<file path="src/rtl/fifo_stream_reader.sv">
// -----------------------------------------------------------------------------
// fifo_stream_reader
//
// Read-side controller for the single-clock FIFO (registered read port with
// one cycle of read latency). It pops words with rd_en and presents them in
// FIFO order on a valid/ready stream. A two-entry output buffer (head + skid)
// with credit accounting means the block never overreads the FIFO and still
// sustains one word per cycle. Delivered words are counted for debug.
//
// Optional feature: define FIFO_RD_BURST_EN to start reading only once the
// FIFO level reaches BURST_THR and to end each burst when the FIFO runs empty.
// With the macro undefined, reading starts on the first available word and
// RUN persists through transient empties until enable drops.
//
// Ports:
//   clk           rising-edge clock, shared with the FIFO
//   rst           asynchronous active-low reset
//   enable        permits new FIFO reads while high
//   buf_out       FIFO read data, valid the cycle after rd_en
//   buf_empty     FIFO empty flag
//   fifo_counter  FIFO occupancy
//   rd_en         FIFO pop request, one word per asserted cycle
//   m_data        stream data (head of the output buffer)
//   m_valid       m_data valid
//   m_ready       consumer accepts when m_valid && m_ready at a rising edge
//   rd_count      words accepted downstream (wraps at 16 bits)
//   busy          high whenever the controller is not IDLE
// -----------------------------------------------------------------------------
module fifo_stream_reader #(
  parameter int DATA_W    = 8,
  parameter int CNT_W     = 8,
  parameter int BURST_THR = 16
) (
  input  logic              clk,
  input  logic              rst,
  input  logic              enable,
  input  logic [DATA_W-1:0] buf_out,
  input  logic              buf_empty,
  input  logic [CNT_W-1:0]  fifo_counter,
  output logic              rd_en,
  output logic [DATA_W-1:0] m_data,
  output logic              m_valid,
  input  logic              m_ready,
  output logic [15:0]       rd_count,
  output logic              busy
);

  // state | meaning
  // ------+-------------------------------------------------------------
  // IDLE  | nothing buffered or in flight, no reads issued
  // RUN   | issuing reads whenever FIFO has data and a buffer credit exists
  // STOP  | no new reads; in-flight word is captured, buffer drains
  typedef enum logic [1:0] {
    IDLE = 2'd0,
    RUN  = 2'd1,
    STOP = 2'd2
  } state_e;

  localparam logic [CNT_W-1:0] THR = CNT_W'(BURST_THR);

  state_e state_q, state_d;

  logic [1:0]        occ_q, occ_d;
  logic              inflight_q, inflight_d;
  logic [DATA_W-1:0] head_q, head_d;
  logic [DATA_W-1:0] skid_q, skid_d;
  logic [15:0]       rd_count_q, rd_count_d;

  logic       pop;
  logic [2:0] credit_used;
  logic       start_cond;
  logic       run_exit;
  logic       drained;

  assign pop = m_valid && m_ready;

  // Words already owned by the buffer once this cycle's pop is accounted for.
  // Reading only while this is below 2 guarantees the in-flight word always
  // has a slot when it lands next cycle.
  assign credit_used = {1'b0, occ_q} + {2'b00, inflight_q} - {2'b00, pop};

  assign drained = (occ_q == 2'd0) && !inflight_q;

`ifdef FIFO_RD_BURST_EN
  assign start_cond = enable && (fifo_counter >= THR);
  assign run_exit   = !enable || buf_empty;
`else
  assign start_cond = enable && !buf_empty;
  assign run_exit   = !enable;

  logic unused_cnt;
  assign unused_cnt = ^{fifo_counter, THR};
`endif

  // ---------------------------------------------------------------------------
  // FSM: state register
  // ---------------------------------------------------------------------------
  always_ff @(posedge clk or negedge rst) begin
    if (!rst) begin
      state_q <= IDLE;
    end else begin
      state_q <= state_d;
    end
  end

  // ---------------------------------------------------------------------------
  // FSM: next state
  // ---------------------------------------------------------------------------
  always_comb begin
    state_d = state_q;
    unique case (state_q)
      IDLE: begin
        if (start_cond) begin
          state_d = RUN;
        end
      end
      RUN: begin
        if (run_exit) begin
          state_d = STOP;
        end
      end
      STOP: begin
        // Re-arming straight from STOP avoids a dead IDLE cycle when enable
        // returns before the buffer has drained.
        if (start_cond) begin
          state_d = RUN;
        end else if (drained) begin
          state_d = IDLE;
        end
      end
      default: state_d = IDLE;
    endcase
  end

  // ---------------------------------------------------------------------------
  // FSM: outputs
  // ---------------------------------------------------------------------------
  always_comb begin
    rd_en = 1'b0;
    busy  = 1'b0;
    unique case (state_q)
      IDLE: begin
        rd_en = 1'b0;
        busy  = 1'b0;
      end
      RUN: begin
        rd_en = !buf_empty && (credit_used < 3'd2);
        busy  = 1'b1;
      end
      STOP: begin
        rd_en = 1'b0;
        busy  = 1'b1;
      end
      default: begin
        rd_en = 1'b0;
        busy  = 1'b0;
      end
    endcase
  end

  // ---------------------------------------------------------------------------
  // Output buffer and counters
  // ---------------------------------------------------------------------------
  always_comb begin
    head_d     = head_q;
    skid_d     = skid_q;
    occ_d      = occ_q + {1'b0, inflight_q} - {1'b0, pop};
    inflight_d = rd_en;
    rd_count_d = rd_count_q;

    if (pop) begin
      rd_count_d = rd_count_q + 16'd1;
      if (occ_q == 2'd2) begin
        head_d = skid_q;
      end
    end

    // The returning word goes to whichever slot is the tail after this
    // cycle's pop, so ordering stays strictly FIFO.
    if (inflight_q) begin
      if ((occ_q == 2'd0) || ((occ_q == 2'd1) && pop)) begin
        head_d = buf_out;
      end else begin
        skid_d = buf_out;
      end
    end
  end

  always_ff @(posedge clk or negedge rst) begin
    if (!rst) begin
      occ_q      <= 2'd0;
      inflight_q <= 1'b0;
      head_q     <= '0;
      skid_q     <= '0;
      rd_count_q <= 16'd0;
    end else begin
      occ_q      <= occ_d;
      inflight_q <= inflight_d;
      head_q     <= head_d;
      skid_q     <= skid_d;
      rd_count_q <= rd_count_d;
    end
  end

  assign m_valid  = (occ_q != 2'd0);
  assign m_data   = head_q;
  assign rd_count = rd_count_q;

endmodule
</file>
<file path="config.mk">
export PLATFORM = asap7
export DESIGN_NAME = fifo_stream_reader
export DESIGN_NICKNAME = d
export VERILOG_FILES = /design/src/rtl/fifo_stream_reader.sv
export SDC_FILE = /design/constraint.sdc
export NUM_CORES = 1
export LEC_CHECK = 0
export CORE_ASPECT_RATIO = 1.75
export CORE_UTILIZATION = 49
export CORNER = TC
export DETAILED_ROUTE_END_ITERATION = 8
export DONT_BUFFER_PORTS = 1
export PLACE_DENSITY = 0.74
export SLEW_MARGIN = 10
export SYNTH_ARGS = -nofsm -noshare
export SYNTH_HDL_FRONTEND = slang
export SYNTH_SLANG_ARGS = --single-unit
export TNS_END_PERCENT = 30
</file>
<file path="constraint.sdc">
# times in ps, capacitances in fF
create_clock -name clk -period 478 [get_ports clk]
set_clock_uncertainty 15 [all_clocks]
set_input_delay 0 -clock clk [delete_from_list [all_inputs] [get_ports clk]]
set_output_delay 0 -clock clk [all_outputs]
set_load 2 [all_outputs]
</file>
Word level (Yosys, flattened, before mapping)
Cells that the tools add are included.
{ "totals": {"reg_bits": 37, "in_bits": 21, "word_cells": 45} }
{ "classes": {"addsub": 5, "order_cmp": 1, "eq_ne": 7, "n_mux": 11, "n_bitwise": 1, "n_reduce_logical": 14} }
{ "ops": {"columns": ["operator", "n"], "rows": [
  ["$mux 8", 4],
  ["$add 16x1->16 const B", 1],
  ["$mux 2", 4],
  ["$pmux 2 s3", 1],
  ["$logic_and 1x1->1", 5],
  ["$eq 2x1->1 const B", 2],
  ["$eq 2x2->1 const B", 2],
  ["$logic_not 2->1", 2],
  ["$ne 2x2->1 const B", 2],
  ["$add 2x1->3", 1],
  ["$lt 3x2->1 const B", 1],
  ["$ne 3x3->1 const B", 1],
  ["$reduce_and 3->1", 1],
  ["$sub 3x1->3", 1],
  ["$add 2x1->2", 1],
  ["$logic_not 1->1", 2],
  ["$mux 1", 2],
  ["$reduce_and 2->1", 1],
  ["$reduce_bool 2->1", 1],
  ["$reduce_or 2->1", 1],
  ["$sub 2x1->2", 1],
  ["$logic_or 1x1->1", 1],
  ["$not 1->1", 1]
]} }

Logic depth before layout (Yosys ltp)
{ "depth": {"word_depth": 6, "ltp_mapped": 5, "ltp_nobuf": 4} }

Least setup slack after synthesis
No wires, ideal clock.
{ "synth_timing": {"kind": "register to register", "startpoint": "register occ_q[0]", "endpoint": "register rd_count_q[7], in the netlist rd_count[7]", "arrival_time_ps": 245.1, "required_ps": 436.3, "path_slack_ps": 191.1, "path_stages_with_launch": 6, "synth_period_minus_slack_ps": 286.9, "cell_sequence": "DFFASRHQNx1 AND2x4 OR5x1 BUFx6f OR4x1 XNOR2x1"} }
{ "synth_via": {"elab_chain_len": 2} }
{ "synth_rtl": {"columns": ["item", "line_no", "rtl"], "rows": [
  ["from (decl)", "63", "logic [1:0] occ_q, occ_d;"],
  ["from (signal assigned)", "191", "occ_q <= 2'd0;"],
  ["from (signal assigned)", "197", "occ_q <= occ_d;"],
  ["$reduce_bool 2->1", "205", "assign m_valid = (occ_q != 2'd0);"],
  ["$logic_and 1x1->1", "75", "assign pop = m_valid && m_ready;"],
  ["to (signal assigned)", "201", "rd_count_q <= rd_count_d;"],
  ["to (decl)", "67", "logic [15:0] rd_count_q, rd_count_d;"]
]} }
No other way between the ends.
A chain may end at the register's enable or synchronous reset.

Final worst setup path
{ "layout_timing": {"startpoint": "register occ_q[0]", "endpoint": "register rd_count_q[11], in the netlist rd_count[11]"} }
The elaborated chain is that of the path after synthesis.

==> impl_metrics.csv <==
group,metric,value,unit
cts,cts_setup_buffers,0,
final_layout,drive_above_1_share,37.27,%
cts,cts.reportedPaths.clkPinSlew,33,ps
sta,setup_violations,0,
cts,cts_root_buf,"BUFx2",
power_and_ir_drop,p_comb_share,34.3,%
run_status,violations,"hold timing",
global_route,gr-total-overflow,0,
global_route,grt_max_degree,38,
setup_path,crit_arrival,349,ps
cts,clk_latency,52,ps
die,die_w,7.485,um
sta,fmax,3055,MHz
setup_path,crit_fanout,13,
final_layout,syn2layout_area_growth,35.93,%
setup_path,reg2reg_from,"occ_q[0]",
drt,vias,1850,
setup_path,critPathCaptureType,"register",
place,dp_slack,159.9,ps
drt,drt_iter0_drc,35,
final_layout,fin_cells,341,
power_and_ir_drop,power,0.3307,mW
final_layout,diodes,0,
synth,synth_top_area_share,54.35,%
place,gp_congestion,0.5325,
place,portBuffers,0,
power_and_ir_drop,power_density,9427,mW/mm^2
cts,cts_made_buffers,5,
power_and_ir_drop,switching_share,34.11,%
synth,ys_types,25,
die,die-area,86.82,um^2
die,start_util,50.07,%
synth,ys_seq_area_share,54.35,%
cts,htree_levels,2,
synth,synth_area_leaders,"DFFASRHQNx1 54%, NOR2x1 6.1%, XNOR2x2 5.6%",
drt,drc,0,
global_route,grt_pass1_vias,1862,
synth,netlist.top_cell.by_area,"DFFASRHQNx1",
run,drv_cap,0,
power_and_ir_drop,p_seq_share,46.8,%
drt,viasPerCell,5.425,
setup_path,path_class,"reg -> reg",
setup_path,crit_family,"simple AND/OR/NAND/NOR gates",
sta,post-route-period-util,68.47,%
die,dieHeight,11.60,um
sta,rsz0062_at_grt,"false",
power_and_ir_drop,ir_drop,4.242,mV
setup_path,slowest_delay,86,ps
power_and_ir_drop,power_frac_clock,18.9,%
sta,setup_tns,0,ps
global_route,grt_usage,7.165,%
die,ioPinCount,48,
cts,cts_tree,"built",
sta,worst_pin_slew,173.6,ps
sta,period_minus_slack,327.3,ps
synth,netlist_instances,161,
power_and_ir_drop,p_int,0.2179,mW
sta,slew_violations,0,
synth,ys_ff_latch,37,
synth,syn_area_per_cell,0.1603,um^2
setup_path,r2r_setup_slack,151,ps
final_layout,final_common_cell,"BUFx2",
sta,fin_ws,150.7,ps
setup_path,setup.worst_path.start_class,"register",
power_and_ir_drop,p_switching,0.1128,mW
final_layout,layout_common_cells,"75 x BUFx2, 37 x DFFASRHQNx1, 37 x TIEHIx1",
drt,post_drt_wl_per_cell,1.422,um
run_status,status,"finished with violations",
die,num_rows,35,
setup_path,crit_buf_inv,0,
setup_path,worst_ep_required_time,500,ps
setup_path,critPathSlowestCell,"DFFASRHQNx1",
setup_path,rr_worst_depth,4,
drt,drt_pre_antenna_iters,4,
drt,wl,485,um
place,dp.cells,263,
setup_path,reg2reg_to,"rd_count[11]",
cts,cts_resized,0,
final_layout,fin_nets,291,
setup_path,path_cells,"AND2x4 -> OR5x1 -> OR5x1 -> XNOR2x2",
drt,ant_nets,0,
synth,netlist_area,25.81,um^2
cts,cts_sinks,37,
place,dp_hpwl,293.3,um
setup_path,critPathMostFrequentCell,"OR5x1",
die,coreArea,51.54,um^2
sta,hold_violations,1,
sta,whs,-0.3761,ps
cts,max-clock-path-buffers,2,
min_path,hp-class,"in -> async",
synth,synth-warning-count,1,
sta,slew_headroom,45.74,%
power_and_ir_drop,leakage,20.91,nW
cts,cts_hold_buf,70,
global_route,grt_pass1_wl,825,um
==> registers in the layout (all words and copies together) (netlist names) <==
| register | cells |
|---|---|
| state_q | 2 |
| rd_count | 16 |
| inflight_q | 1 |
| occ_q | 2 |
| m_data | 8 |
| skid_q | 8 |
==> metal layers <==
metal	part of all wire (%)	vias up	global-route usage [%]	wire length (um)
M7	0	-	0	0
M6	0	0	0	0
M5	4.3	0	2.718	21
M4	8.0	24	2.232	39
M3	54	112	16.14	262
M2	33	1011	13.61	160
M1	-	703	-	-
==> tightest hold or removal path: cells and delay by family <==
kind                   cells  cell delay, ps
buffers and inverters      4             111
==> stage by stage <==
stage	hold slack, ps	utilization, %	cell area [um^2]
2_1_floorplan	-36.16	-	27.38
3_3_place_gp	-35.58	56.38	29.06
3_5_place_dp	-35.53	56.38	29.06
4_1_cts	5.728	68.06	35.08
5_1_grt	5.057	68.06	35.08
6_report	-0.3761	68.06	35.08
==> cell usage after synthesis (all sizes together) <==
master and count:
AND2 6, INV 30, OAI22 1, OAI21 2, TIEHI 1, AOI21 1, OA21 4, OR4 7
AO221 9, NOR3 1, OR5 4, OR3 6, XOR2 1, BUF 4, XNOR2 14, OA211 1
NAND2 2, AO21 9, NOR2 18, OR2 2, DFFASRHQN 37, AND3 1
==> cell type report <==
class / instances / area, um^2
well taps: 70 / 2.041
clock buffers: 8 / 0.9185
repair buffers: 70 / 5.103
tie cells: 37 / 1.618
multi-input cells: 89 / 10.06
flip-flops and latches: 37 / 14.03
fillers: 262 / 16.46
inverters: 30 / 1.312
==> worst max-delay path by stage <==
stage,depth (start not counted),slack (ps),to,startpoint
finish,4,151,rd_count[11],occ_q[0]
global placement,4,161,rd_count[15],occ_q[0]
detailed placement,4,160,rd_count[11],occ_q[0]
floorplan,5,191,rd_count[7],occ_q[0]
global route,4,144,rd_count[11],occ_q[0]
CTS,4,154,rd_count[11],occ_q[0]
==> logic make-up after synthesis <==
group | count (synthesis) | synth area share [%]
buf+inv | 34 | 6.497
xor+xnor | 15 | 9.605
simple gates | 47 | 17.29
flops | 37 | 54.35
compound gates | 27 | 12.09
other cells | 1 | 0.1695
==> power groups by stage <==
stage | registers, mW | clock network [mW] | logic, mW
after floorplan | 0.151 | 0 | 0.0823
after global placement | 0.157 | 0 | 0.0830
after detailed placement | 0.157 | 0 | 0.0836
after CTS | 0.154 | 0.0640 | 0.113
after global routing | 0.158 | 0.0658 | 0.119
final | 0.155 | 0.0625 | 0.113
No activity file was read; power rests on OpenSTA's default activity.
